### config.mk
export PLATFORM = asap7
export DESIGN_NAME = fifo_uart_tx_flat
export DESIGN_NICKNAME = d
export VERILOG_FILES = /design/src/rtl/fifo_uart_tx_pkg.sv /design/src/rtl/fifo_uart_tx_if.sv /design/src/rtl/fifo_uart_tx_baud_tick.sv /design/src/rtl/fifo_uart_tx.sv /design/src/flat_wrapper.sv
export SDC_FILE = /design/constraint.sdc
export NUM_CORES = 1
export LEC_CHECK = 0
export CAP_MARGIN = 15
export CORE_ASPECT_RATIO = 1.25
export CORE_MARGIN = 1.5
export CORE_UTILIZATION = 50
export CORNER = BC
export DETAILED_ROUTE_END_ITERATION = 8
export DONT_BUFFER_PORTS = 1
export GPL_ROUTABILITY_DRIVEN = 0
export PLACE_DENSITY = 0.68
export SYNTH_ARGS = -nofsm -noshare
export SYNTH_HDL_FRONTEND = slang
export SYNTH_HIERARCHICAL = 1
export SYNTH_MINIMUM_KEEP_SIZE = 0
export SYNTH_SLANG_ARGS = --single-unit
### constraint.sdc
# times in ps, capacitances in fF
create_clock -name clk -period 348 [get_ports clk]
set_input_delay 34.8 -clock clk [delete_from_list [all_inputs] [get_ports clk]]
set_output_delay 34.8 -clock clk [all_outputs]
set_load 5 [all_outputs]
### src/rtl/fifo_uart_tx_pkg.sv
`default_nettype none
// ============================================================================
// Module      : fifo_uart_tx_pkg
// Description : Shared constants for the FIFO-fed UART transmitter.
//               State encoding, idle line level and default bit period.
//               Optional feature macro: UART_TX_PARITY_EN.
// Revision    : 1.0 - initial release
// ============================================================================
package fifo_uart_tx_pkg;

  localparam int DEF_CLKS_PER_BIT = 868;   // 100 MHz / 115200 baud
  localparam int STATE_W          = 3;

  localparam logic [STATE_W-1:0] ST_IDLE   = 3'd0;
  localparam logic [STATE_W-1:0] ST_FETCH  = 3'd1;
  localparam logic [STATE_W-1:0] ST_LOAD   = 3'd2;
  localparam logic [STATE_W-1:0] ST_START  = 3'd3;
  localparam logic [STATE_W-1:0] ST_DATA   = 3'd4;
  localparam logic [STATE_W-1:0] ST_PARITY = 3'd5;
  localparam logic [STATE_W-1:0] ST_STOP   = 3'd6;

  localparam logic TX_IDLE_LVL = 1'b1;

endpackage
`default_nettype wire

### src/rtl/fifo_uart_tx_if.sv
`default_nettype none
// ============================================================================
// Module      : fifo_uart_tx_if
// Description : FIFO read-port and serial-line bundle for fifo_uart_tx.
//               master = the transmitter, slave = FIFO/line environment.
//               Optional feature macro: UART_TX_PARITY_EN (no effect here).
// Revision    : 1.0 - initial release
// ============================================================================
interface fifo_uart_tx_if #(
  parameter int DATA_W = 8
);
  logic              enable;
  logic [DATA_W-1:0] buf_out;
  logic              buf_empty;
  logic              rd_en;
  logic              tx;
  logic              busy;
  logic              tx_done;

  modport master (
    input  enable, buf_out, buf_empty,
    output rd_en, tx, busy, tx_done
  );

  modport slave (
    output enable, buf_out, buf_empty,
    input  rd_en, tx, busy, tx_done
  );
endinterface
`default_nettype wire

### src/rtl/fifo_uart_tx_baud_tick.sv
`default_nettype none
// ============================================================================
// Module      : fifo_uart_tx_baud_tick
// Description : Bit-period counter 0..CLKS_PER_BIT-1 with synchronous clear.
//               tick marks the last cycle of a bit period, pre_tick the cycle
//               before it (lets the parent register end-of-bit strobes).
//               Optional feature macro: UART_TX_PARITY_EN (no effect here).
// Revision    : 1.0 - initial release
// ============================================================================
module fifo_uart_tx_baud_tick #(
  parameter int CLKS_PER_BIT = 868
) (
  input  wire logic clk,
  input  wire logic rst_n,
  input  wire logic clr,
  output logic      tick,
  output logic      pre_tick
);

  localparam int              CNT_W = (CLKS_PER_BIT > 1) ? $clog2(CLKS_PER_BIT) : 1;
  localparam logic [CNT_W-1:0] LAST = CNT_W'(CLKS_PER_BIT - 1);
  localparam logic [CNT_W-1:0] PRE  = CNT_W'(CLKS_PER_BIT - 2);

  logic [CNT_W-1:0] r_cnt;

  // Free-running wrap counter; clear forces it back to the start of a bit.
  always_ff @(posedge clk or negedge rst_n) begin
    if (!rst_n) begin
      r_cnt <= '0;
    end else if (clr || (r_cnt == LAST)) begin
      r_cnt <= '0;
    end else begin
      r_cnt <= r_cnt + CNT_W'(1);
    end
  end

  assign tick     = !clr && (r_cnt == LAST);
  assign pre_tick = !clr && (r_cnt == PRE);

endmodule
`default_nettype wire

### src/rtl/fifo_uart_tx.sv
`default_nettype none
// ============================================================================
// Module      : fifo_uart_tx
// Description : Pops bytes from a single-clock FIFO (1-cycle read latency) and
//               sends each as a UART frame, LSB first, on tx.
//               Default frame 8N1; with `define UART_TX_PARITY_EN an even
//               parity bit is inserted (8E1).
// Revision    : 1.0 - initial release
// ============================================================================
module fifo_uart_tx
  import fifo_uart_tx_pkg::*;
#(
  parameter int CLKS_PER_BIT = DEF_CLKS_PER_BIT,
  parameter int DATA_W       = 8
) (
  input  wire logic      clk,
  input  wire logic      rst_n,
  fifo_uart_tx_if.master bus
);

  localparam int               BIT_W    = (DATA_W > 1) ? $clog2(DATA_W) : 1;
  localparam logic [BIT_W-1:0] LAST_BIT = BIT_W'(DATA_W - 1);

  logic [STATE_W-1:0] r_state;
  logic [STATE_W-1:0] w_next_state;
  logic [DATA_W-1:0]  r_shift;
  logic [DATA_W-1:0]  w_shift_nxt;
  logic [BIT_W-1:0]   r_bit_cnt;
  logic               w_tx_nxt;
  logic               w_tick;
  logic               w_pre_tick;
  logic               w_baud_clr;
  logic               w_can_start;
`ifdef UART_TX_PARITY_EN
  logic               r_parity;
`endif

  assign w_can_start = bus.enable && !bus.buf_empty;
  // Hold the bit timer at zero until the start bit begins.
  assign w_baud_clr  = (r_state == ST_IDLE) || (r_state == ST_FETCH) || (r_state == ST_LOAD);

  fifo_uart_tx_baud_tick #(
    .CLKS_PER_BIT (CLKS_PER_BIT)
  ) u_baud (
    .clk      (clk),
    .rst_n    (rst_n),
    .clr      (w_baud_clr),
    .tick     (w_tick),
    .pre_tick (w_pre_tick)
  );

  // State register.
  always_ff @(posedge clk or negedge rst_n) begin
    if (!rst_n) r_state <= ST_IDLE;
    else        r_state <= w_next_state;
  end

  // Next-state logic; enable only matters when deciding to begin a new frame.
  always_comb begin
    w_next_state = r_state;
    case (r_state)
      ST_IDLE:   if (w_can_start) w_next_state = ST_FETCH;
      ST_FETCH:  w_next_state = ST_LOAD;
      ST_LOAD:   w_next_state = ST_START;
      ST_START:  if (w_tick) w_next_state = ST_DATA;
`ifdef UART_TX_PARITY_EN
      ST_DATA:   if (w_tick && (r_bit_cnt == LAST_BIT)) w_next_state = ST_PARITY;
      ST_PARITY: if (w_tick) w_next_state = ST_STOP;
`else
      ST_DATA:   if (w_tick && (r_bit_cnt == LAST_BIT)) w_next_state = ST_STOP;
`endif
      ST_STOP:   if (w_tick) w_next_state = w_can_start ? ST_FETCH : ST_IDLE;
      default:   w_next_state = ST_IDLE;
    endcase
  end

  // Output decode from the upcoming state so tx lines up with the state change.
  always_comb begin
    w_shift_nxt = r_shift;
    if (r_state == ST_LOAD) begin
      w_shift_nxt = bus.buf_out;
    end else if ((r_state == ST_DATA) && w_tick) begin
      w_shift_nxt = r_shift >> 1;
    end
    w_tx_nxt = TX_IDLE_LVL;
    case (w_next_state)
      ST_START:  w_tx_nxt = 1'b0;
      ST_DATA:   w_tx_nxt = w_shift_nxt[0];
`ifdef UART_TX_PARITY_EN
      ST_PARITY: w_tx_nxt = r_parity;
`endif
      default:   w_tx_nxt = TX_IDLE_LVL;
    endcase
  end

  // Registered outputs; tx_done is pre-armed one cycle before the stop bit ends.
  always_ff @(posedge clk or negedge rst_n) begin
    if (!rst_n) begin
      bus.tx      <= TX_IDLE_LVL;
      bus.rd_en   <= 1'b0;
      bus.tx_done <= 1'b0;
    end else begin
      bus.tx      <= w_tx_nxt;
      bus.rd_en   <= (w_next_state == ST_FETCH);
      bus.tx_done <= (r_state == ST_STOP) && w_pre_tick;
    end
  end

  // Payload shifter and bit counter; data is captured only in LOAD.
  always_ff @(posedge clk or negedge rst_n) begin
    if (!rst_n) begin
      r_shift   <= '0;
      r_bit_cnt <= '0;
    end else begin
      r_shift <= w_shift_nxt;
      if (r_state == ST_LOAD) begin
        r_bit_cnt <= '0;
      end else if ((r_state == ST_DATA) && w_tick) begin
        r_bit_cnt <= (r_bit_cnt == LAST_BIT) ? '0 : r_bit_cnt + BIT_W'(1);
      end
    end
  end

`ifdef UART_TX_PARITY_EN
  // Even parity of the byte, computed while it is loaded.
  always_ff @(posedge clk or negedge rst_n) begin
    if (!rst_n)                   r_parity <= 1'b0;
    else if (r_state == ST_LOAD)  r_parity <= ^bus.buf_out;
  end
`endif

  assign bus.busy = (r_state != ST_IDLE);

endmodule
`default_nettype wire

### src/flat_wrapper.sv
// flat-port wrapper written by rule: the top's interface ports become plain ports
module fifo_uart_tx_flat import fifo_uart_tx_pkg::*;
#(
  parameter int CLKS_PER_BIT = DEF_CLKS_PER_BIT,
  parameter int DATA_W       = 8
)
  (clk, rst_n, bus_enable, bus_buf_out, bus_buf_empty, bus_rd_en, bus_tx, bus_busy, bus_tx_done);
  fifo_uart_tx_if #(.DATA_W(DATA_W)) bus_i ();
  input  wire logic clk;
  input  wire logic rst_n;
  input wire logic [$bits(bus_i.enable)-1:0] bus_enable;
  input wire logic [$bits(bus_i.buf_out)-1:0] bus_buf_out;
  input wire logic [$bits(bus_i.buf_empty)-1:0] bus_buf_empty;
  output wire logic [$bits(bus_i.rd_en)-1:0] bus_rd_en;
  output wire logic [$bits(bus_i.tx)-1:0] bus_tx;
  output wire logic [$bits(bus_i.busy)-1:0] bus_busy;
  output wire logic [$bits(bus_i.tx_done)-1:0] bus_tx_done;
  assign bus_i.enable = bus_enable;
  assign bus_i.buf_out = bus_buf_out;
  assign bus_i.buf_empty = bus_buf_empty;
  assign bus_rd_en = bus_i.rd_en;
  assign bus_tx = bus_i.tx;
  assign bus_busy = bus_i.busy;
  assign bus_tx_done = bus_i.tx_done;
  fifo_uart_tx #(.CLKS_PER_BIT(CLKS_PER_BIT), .DATA_W(DATA_W)) u_core (.clk(clk), .rst_n(rst_n), .bus(bus_i));
endmodule
# Word level (Yosys, flattened, before mapping)
# Cells that the tools add are included.
word_totals:
  register_bits: 27
  in_bits: 12
  out_inout_bits: 4
  word_cells: 48
classes:
  addsub: 2
  n_eq_ne: 11
  n_mux: 13
  reduce_logical: 14
ops:
  columns: ["operator", "n"]
  rows:
  - ["3-bit 2-to-1 mux", 7]
  - ["10-bit == test, second input constant", 2]
  - ["3-bit case mux with 6 select lines", 1]
  - ["8-bit 2-to-1 mux", 2]
  - ["3-bit == test, second input constant", 4]
  - ["10-bit by 1-bit adder with 10-bit output, second input constant", 1]
  - ["10-bit 2-to-1 mux", 1]
  - ["3-bit by 2-bit == test with 1-bit output, second input constant", 3]
  - ["3-bit by 1-bit == test with 1-bit output, second input constant", 2]
  - ["1-bit logical AND", 6]
  - ["3-bit by 1-bit adder with 3-bit output, second input constant", 1]
  - ["3-bit logical NOT", 1]
  - ["1-bit logical OR", 3]
  - ["3-bit nonzero test", 1]
  - ["1-bit logical NOT", 2]
  - ["1-bit case mux with 2 select lines", 1]
  - ["2-bit nonzero test", 1]
  - ["1-bit 2-to-1 mux", 1]

# Longest topological paths before layout
# Gate-level depths: netlist of run 1.
logic_depth:
  ltp_word: 10
  mapped_depth: 10
  ltp_nobuf: 8

# Modules after synthesis
# The synthesis of run 1 kept the hierarchy.
by_module_without_submodules:
  columns: ["mod", "instances", "cells_per_inst", "area_per_inst_um2", "seq_area_each_um2"]
  rows:
  - ["fifo_uart_tx", 1, 90, 13.720, 6.444]
  - ["fifo_uart_tx_baud_tick", 1, 52, 8.048, 3.791]

# Worst setup path after synthesis of run 1
# Ideal clock, no wire load.
synth_timing:
  kind: "flip-flop to flip-flop"
  start: "register u_core.u_baud.r_cnt[8]"
  end: "register u_core/bus.tx (netlist name)"
  setup_time_ps: 15.1
  arrival_time_ps: 259.1
  t_required_ps: 332.9
  setup_slack_ps: 73.8
  stages_incl_launch_ff: 11
  n_path_buf: 2
  period_less_slack_ps: 274.2
  cell_sequence: "DFFASRHQNx1 > OR4x1 > OR5x1 > BUFx6f > NOR2x1 > BUFx6f > INVx2 > OR5x1 > OR2x2 > AO32x1 > NAND2x2"
synth_between:
  elab_chain_cells: 7
  word_cells_on_any_way: 13
  cone_classes: "eq/ne (3); mux (7); reduce/logical (3)"
synth_lines:
  columns: ["element", "line_no", "source"]
  rows:
  - ["from (decl)", "fifo_uart_tx_baud_tick.sv:24", "logic [CNT_W-1:0] r_cnt;"]
  - ["from (signal assigned)", "fifo_uart_tx_baud_tick.sv:33", "r_cnt <= r_cnt + CNT_W'(1);"]
  - ["10-bit == test *", "fifo_uart_tx_baud_tick.sv:37", "assign tick = !clr && (r_cnt == LAST);"]
  - ["1-bit logical AND *", "fifo_uart_tx_baud_tick.sv:37", null]
  - ["via u_core.w_tick", "fifo_uart_tx.sv:30", "logic w_tick;"]
  - ["1-bit logical AND", "fifo_uart_tx.sv:70", "ST_DATA: if (w_tick && (r_bit_cnt == LAST_BIT)) w_next_state = ST_STOP;"]
  - ["3-bit 2-to-1 mux", "fifo_uart_tx.sv:70", null]
  - ["3-bit case mux with 6 select lines", "fifo_uart_tx.sv:61", "case (r_state)"]
  - ["3-bit == test / 3-bit by 2-bit == test with 1-bit output (equally long branches)", "fifo_uart_tx.sv:86", "case (w_next_state)"]
  - ["1-bit case mux with 2 select lines *", "fifo_uart_tx.sv:86", null]
  - ["via u_core.w_tx_nxt", "fifo_uart_tx.sv:29", "logic w_tx_nxt;"]
# The timed path passes the listed nets; every way through them passes the cells marked *. The select of a mux whose other input is x is not followed.
# A chain may end at the register's enable or synchronous reset.

# Worst setup path in the final report of run 1
layout_timing:
  start: "register u_core.u_baud.r_cnt[8]"
  end: "register u_core/bus.tx (netlist name)"
layout_between:
  elab_chain_cells: 7
  word_cells_on_any_way: 13
  cone_classes: "eq/ne (3); mux (7); reduce/logical (3)"
layout_lines:
  columns: ["element", "line_no"]
  rows:
  - ["10-bit == test *", "fifo_uart_tx_baud_tick.sv:37"]
  - ["1-bit logical AND *", "fifo_uart_tx_baud_tick.sv:37"]
  - ["via u_core.w_tick", "fifo_uart_tx.sv:30"]
  - ["1-bit logical AND", "fifo_uart_tx.sv:70"]
  - ["3-bit 2-to-1 mux", "fifo_uart_tx.sv:70"]
  - ["3-bit case mux with 6 select lines", "fifo_uart_tx.sv:61"]
  - ["3-bit == test / 3-bit by 2-bit == test with 1-bit output (equally long branches)", "fifo_uart_tx.sv:86"]
  - ["1-bit case mux with 2 select lines *", "fifo_uart_tx.sv:86"]
  - ["via u_core.w_tx_nxt", "fifo_uart_tx.sv:29"]
# Marked as above.

==> results by group, run 1 <==
Setup path
  • Critical Path Max Stage Delay: 59 ps
  • CP cell instances: OR4x1 > OR5x1 > NOR2x1 > INVx2 > OR5x1 > OR2x2 > AO32x1 > NAND2x2
  • Bufs and invs on worst path: 1
  • Family with the most delay on the worst path: simple AND/OR/NAND/NOR gates
  • Startpoint Class: flop
  • Slowest cell on crit path: DFFASRHQNx1
  • R2r setup slk: between 50 and 60 ps
  • Most frequent cell on the critical path: OR5x1
  • Max Fanout on Critical Path: 9
  • Arrival @ worst endpoint: 313 ps
  • CP Class: flop to flop
  • Crit path capture type: flop
  • Req. time, crit path: 372 ps

Timing
  • Final hold vios: 0
  • Final setup viols: 0
  • Setup TNS: 0 ps
  • Fmax: 3.47 GHz
  • Fin crit period: approximately 290 ps
  • Slew headroom: 0.738
  • Slew Limit Fails: 0
  • Fin crit share: 0.829
  • Worst slew pin tran: 83.9 ps
  • RSZ-0062 raised after global routing: false
  • Setup Skew: ~3.6 ps

Power and ir drop
  • Pwr/cell area: between 10000 and 15000 nW/um^2
  • P_int: 199 uW
  • Leakage: roughly 0.012 uW
  • Power, Total: approximately 300 uW
  • Combinational power share: 0.306
  • Maximum vdd drop: 4980 uV
  • Power share of the sequential group: 0.532
  • Clock share of power: 0.162
  • Switching Power: 102 uW
  • Switch share: 0.340

Layout
  • # nets final: between 150 and 200
  • Final instance area: 24.6 um^2
  • Antenna diodes: 0
  • Share of post-route cells with drive strength above 1: 0.299
  • Synth-to-layout area growth: 13.0%

Route
  • DRT Wirelength: about 360 um
  • Routed via count: roughly 1400
  • ANT nets after route: 0
  • First-pass DRT Iterations: 4
  • Vias/cell: 6.24
  • Drt drc: 0
  • Initial DRC Count: 55
  • DR WL/cell: 1.59 um

Clock tree
  • Clock buffer depth: 2
  • CTS root buf: BUFx2
  • Clock Latency Late Sink: about 37 ps
  • # H-tree levels: 1
  • Clock slew at reported path FFs: 32 ps
  • Num Clock Sinks: 27
  • CTS tree: built
  • Num CTS Buffers: 3

Floorplan
  • Top Ports: 16
  • Die height: just over 10 um
  • Num rows: 26
  • Standard cell core area: 41.3 um^2
  • Die ar.: around 92 um^2
  • Die width: 8.90 um
  • Starting Density: 0.527

Yosys
  • Leading area contributor after synthesis: DFFASRHQNx1
  • Post-Syn Area: between 20 and 25 um^2
  • Synth top area cells: DFFASRHQNx1 (47%), AO221x2 (4.4%), AND4x2 (4.3%)
  • Post-synth top cells: DFFASRHQNx1 (27), INVx1 (17), NOR2x1 (10)
  • Main flop type after synthesis: DFFASRHQNx1
  • Asr flop ratio synth: 1.00
  • Syn Area/Cell: 0.153 um^2
  • Post-synthesis cell type count: 35
  • Synth top area share: 0.470
  • Synthesized flop and latch total: 27
  • Mapped Cells: about 140
  • Simple-gate share of the synthesized area: 0.277
  • Adder-Cell Fraction of Synth Area: 0
  • Yosys warns: 34
  • XOR/XNOR Fraction of Synth Area: 0.0221
  • Most common cell in the netlist: DFFASRHQNx1
  • Sequential element share of the synthesized area: 0.470
  • Largest family of logic cells by synthesized area: simple AND/OR/NAND/NOR gates
  • Compound-gate portion of the synthesized area: 0.149

Outcome
  • Outcome: completed

Hold path
  • Worst Hold Class: primary input to flop

Global routing
  • GRT Total Usage: 0.0489
  • Grt ovf: 0
  • First-pass GRT wire length: about 580 um
  • Vias in the first global route: ~1300
  • Largest net degree at the start of global routing: 28

Place
  • Placed Area: approximately 24 um^2
  • Post-DP HPWL: about 260 um
  • Port Buf Inserts: 0

Flow run
  • Max-Cap Viols: 0
-- cell usage in the layout (no fill, tap or decap), types with 3 or more instances in the layout --
| cell | count |
|---|---|
| AND2x2 | 4 |
| AND3x1 | 5 |
| AND4x2 | 8 |
| AO21x1 | 4 |
| AO221x2 | 6 |
| BUFx2 | 13 |
| DFFASRHQNx1 | 27 |
| INVx1 | 17 |
| NAND2x1 | 8 |
| NOR2x1 | 10 |
| OAI21x1 | 7 |
| OR2x2 | 3 |
| OR3x1 | 5 |
| OR4x1 | 3 |
| OR5x1 | 3 |
| TIEHIx1 | 27 |
-- cell families after synthesis --
kind of cell / after synthesis
compound gates: 25
xor+xnor: 3
buf+inv: 26
flops: 27
other cells: 2
simple gates: 59
-- flip-flops by register name, summed over array words and instances, names as in the netlist --
| register | cells |
|---|---|
| u_core/r_bit_cnt | 3 |
| u_core/bus.rd_en | 1 |
| u_core/r_shift | 8 |
| u_core/u_baud/r_cnt | 10 |
| u_core/r_state | 3 |
| u_core/bus.tx | 1 |
| u_core/bus.tx_done | 1 |
-- worst paths after layout --
kind                                         from                     end  cells past startpoint
setup reg to reg           u_core/u_baud/r_cnt[8]           u_core/bus.tx                      8
min in group asynchronous                   rst_n  u_core/u_baud/r_cnt[7]                      1
setup / recovery           u_core/u_baud/r_cnt[8]           u_core/bus.tx                      8
hold / removal                     bus_buf_out[0]       u_core/r_shift[0]                      3
max in group asynchronous                   rst_n           u_core/bus.tx                      1
hold reg to reg               u_core/r_bit_cnt[1]     u_core/r_bit_cnt[1]                      2
-- timing repair --
action / 4_1_cts / 5_1_grt
hold buffers: 3 / 6
hold endpoints to repair: 29 / 6
resized for setup: 0 / 0
setup buffers: 0 / 0
setup endpoints to repair: 0 / 0
-- power by group through the flow --
stage | logic, uW | clock network [uW] | registers [uW]
floorplan | 84.3 | 0 | 159
finish | 92.2 | 48.7 | 160
CTS | 90.6 | 49.7 | 161
global route | 96.6 | 53.1 | 163
global placement | 87.2 | 0 | 162
detailed placement | 87.7 | 0 | 163
-- worst register-to-register path, delay by kind of cell (launching register included) --
family / cells / stage delay [ps]
AND/OR/NAND/NOR: 6 / 179
flip-flops: 1 / 59
AO/OA/AOI/OAI: 1 / 28
buffers and inverters: 1 / 10
-- cell type report --
| cell class | instances | area (um^2) |
|---|---|---|
| clock buffers | 4 | 0.292 |
| inverters | 19 | 0.875 |
| multi-input cells | 87 | 9.75 |
| tie cells | 27 | 1.18 |
| fillers | 212 | 16.7 |
| well taps | 52 | 1.52 |
| repair buffers | 10 | 0.744 |
| flip-flops and latches | 27 | 10.2 |
-- routing by layer --
metal  part of all wire  wire length (um)  vias up  track usage
M7                    0                 0        -            0
M6                    0                 0        0            0
M5                0.033                12        0       0.0178
M4                0.078                28       12       0.0202
M3                 0.54               194       63        0.101
M2                 0.35               125      806       0.0984
M1                    -                 -      529            -
-- stage by stage --
stage                     std cells  hold slack [ps]  worst slack [ps]  utilization
after floorplan                 167             9.01              73.8            -
after global placement          213             18.6              69.9        0.572
after detailed placement        213             18.6              67.7        0.572
after CTS                       220             1.55              61.8        0.585
after global routing            226             3.48              52.3        0.595
final                           226             5.22              59.6        0.595
Power figures use the tool's default switching activity.
==> run 2, diff against run 1 <==
--- a/config.mk
+++ b/config.mk
@@ -13,7 +13,7 @@
 export DETAILED_ROUTE_END_ITERATION = 8
 export DONT_BUFFER_PORTS = 1
 export GPL_ROUTABILITY_DRIVEN = 0
-export PLACE_DENSITY = 0.68
+export PLACE_DENSITY = 0.7
 export SYNTH_ARGS = -nofsm -noshare
 export SYNTH_HDL_FRONTEND = slang
 export SYNTH_HIERARCHICAL = 1
==> constraint.sdc (replaced) <==
# times in ps, capacitances in fF
create_clock -name clk -period 263 [get_ports clk]
set_input_delay 26.3 -clock clk [delete_from_list [all_inputs] [get_ports clk]]
set_output_delay 26.3 -clock clk [all_outputs]
set_load 5 [all_outputs]
==> run 2 against run 1 <==
Global-route usage increased by 0.22 points. Clock-buffer cell count is 1 lower. Routed wire length rose by 6.1%. Register-to-register slack got worse by 41 ps. Clock power increased by 40%. Final area grew 6.2%. Cell count up 8.0%. Core utilization rose by 3.7 points. Non-clock buffer count grew 18. Largest cell class unchanged. Highest routed layer unchanged.
==> results by group, run 2 (synthesized netlist as in run 1, its figures left out) <==
Outcome
  • Outcome: completed

Clock tree
  • Clock buffer depth: 2
  • Clock slew at reported path FFs: approximately 36 ps
  • CTS root buf: BUFx2
  • Num Clock Sinks: 27
  • CTS tree: built
  • Num CTS Buffers: 3
  • Clock Latency Late Sink: 39 ps
  • # H-tree levels: 1

Layout
  • Antenna diodes: 0
  • Fin util: 0.632
  • # nets final: around 210
  • Largest regs: u_core/u_baud/r_cnt x10, u_core/r_shift x8
  • Largest register by flop count: u_core/u_baud/r_cnt
  • Synth-to-layout area growth: 20.0%
  • Max reg flops: 10
  • Share of post-route cells with drive strength above 1: 0.370
  • Commonest non-fill, non-tap cells in the layout: DFFASRHQNx1 (27), TIEHIx1 (27), BUFx2 (20)

Route
  • First-pass DRT Iterations: 4
  • DR WL/cell: ~1.6 um
  • Drt drc: 0
  • Vias/cell: roughly 6
  • DRT Wirelength: approximately 380 um
  • ANT nets after route: 0
  • Routed via count: ~1500
  • Initial DRC Count: 54

Setup path
  • CP Class: flop to flop
  • Crit path capture type: flop
  • CP cell instances: OR4x1 > OR5x1 > NOR2x2 > INVx2 > OR5x1 > OR2x2 > AO32x1 > NAND2x2
  • R2r setup slk: approximately 19 ps
  • Most frequent cell on the critical path: OR5x1
  • Family with the most delay on the worst path: simple AND/OR/NAND/NOR gates
  • Max Fanout on Critical Path: 4
  • R2r startpoint: u_core/u_baud/r_cnt[6]
  • Slowest cell on crit path: DFFASRHQNx1
  • Bufs and invs on worst path: 1
  • Startpoint Class: flop
  • R2r endpoint: u_core/bus.tx
  • Req. time, crit path: ~290 ps
  • Cells on worst reg2reg path: 8
  • Arrival @ worst endpoint: approximately 270 ps
  • Critical Path Max Stage Delay: slightly below 50 ps

Floorplan
  • Die width: 8.90 um
  • Die height: approximately 10 um
  • Die ar.: around 90 um^2
  • Num rows: 26
  • Standard cell core area: between 40 and 50 um^2
  • Top Ports: 16
  • Starting Density: 0.527

Timing
  • Fmax: ~4.1 GHz
  • Worst slew pin tran: 86.5 ps
  • Slew Limit Fails: 0
  • Fin crit period: between 200 and 250 ps
  • Setup TNS: 0 ps
  • Final setup viols: 0
  • Slew headroom: 0.730
  • Setup Skew: 4.60 ps
  • Fin crit share: 0.929
  • Final hold vios: 0
  • RSZ-0062 raised after global routing: false

Hold path
  • Worst Hold Class: primary input to flop
  • Hold_sp: bus_buf_out[4]
  • Hold endpoint: u_core/r_shift[4]
  • Worst hold stages: 2

Power and ir drop
  • Leakage: between 0.01 and 0.015 uW
  • Maximum vdd drop: just over 9000 uV
  • Pwr/cell area: ~16000 nW/um^2

Flow run
  • Max-Cap Viols: 0

Place
  • Post-DP HPWL: about 280 um
  • Port Buf Inserts: 0

Global routing
  • First-pass GRT wire length: around 630 um
  • Largest net degree at the start of global routing: 28
  • GRT Total Usage: 0.0511
  • Vias in the first global route: approximately 1500
  • Grt ovf: 0
==> run 2: cell types whose count changed in the layout (fill, tap and decap cells not counted) <==
cell	delta
BUFx2	+7
NOR2x1	-1
BUFx3	+10
INVx4	+1
NOR2x2	+1
==> run 2: report_power, final <==
part | internal [uW] | switching (uW)
Clock | 18.5 | 49.7
Combinational | 91.2 | 66.6
Sequential | 167 | 30.7
==> run 2: worst max-delay path by stage <==
stage	from	to	slack [ps]	cells after the start
2_1_floorplan	u_core/u_baud/r_cnt[8]	u_core/bus.tx	0.2	10
3_3_place_gp	u_core/u_baud/r_cnt[6]	u_core/r_shift[6]	28	8
3_5_place_dp	u_core/u_baud/r_cnt[6]	u_core/r_shift[4]	27	8
4_1_cts	u_core/u_baud/r_cnt[6]	u_core/bus.tx	20	8
5_1_grt	u_core/u_baud/r_cnt[6]	u_core/bus.tx	13	8
6_report	u_core/u_baud/r_cnt[6]	u_core/bus.tx	19	8
==> run 2: final cells by class <==
| type | instances | area [um^2] |
|---|---|---|
| Clock buffer | 3 | 0.219 |
| Clock inverter | 1 | 0.0875 |
| Fill cell | 221 | 15.2 |
| Inverter | 19 | 0.875 |
| Multi-Input combinational cell | 87 | 9.81 |
| Sequential cell | 27 | 10.2 |
| Tap cell | 52 | 1.52 |
| Tie cell | 27 | 1.18 |
| Timing Repair Buffer | 28 | 2.20 |
==> run 2: timing repair <==
action                    4_1_cts  5_1_grt
setup buffers                   0        0
hold buffers                   12        5
hold endpoints to repair       35        5
resized for setup               0        0
==> run 2: stage by stage <==
step           worst slack, ps  cell area (um^2)  instances  hold WS (ps)  power (uW)
2_1_floorplan            0.153              22.9        167         0.508         322
3_3_place_gp              27.5              24.6        223          10.1         346
3_5_place_dp              26.9              24.6        223          10.0         349
4_1_cts                   19.8              25.8        239          1.38         422
5_1_grt                   13.5              26.1        244        -0.198         436
6_report                  18.7              26.1        244          2.23         424
==> run 2: per-layer routing <==
metal	routed length, um	global-route usage	up-vias
M1	-	-	565
M2	127	0.0909	830
M3	216	0.121	66
M4	24	0.0135	12
M5	13	0.0182	0
M6	0	0	0
M7	0	0	-
==> run 2: worst reg2reg max path, delay by kind of cell (launching register included) <==
kind                   cells  stage delay (ps)
and+or+nand+nor            6              147
buffers and inverters      1                9
DFF                        1               48
AOI/OAI and AO/OA          1               26
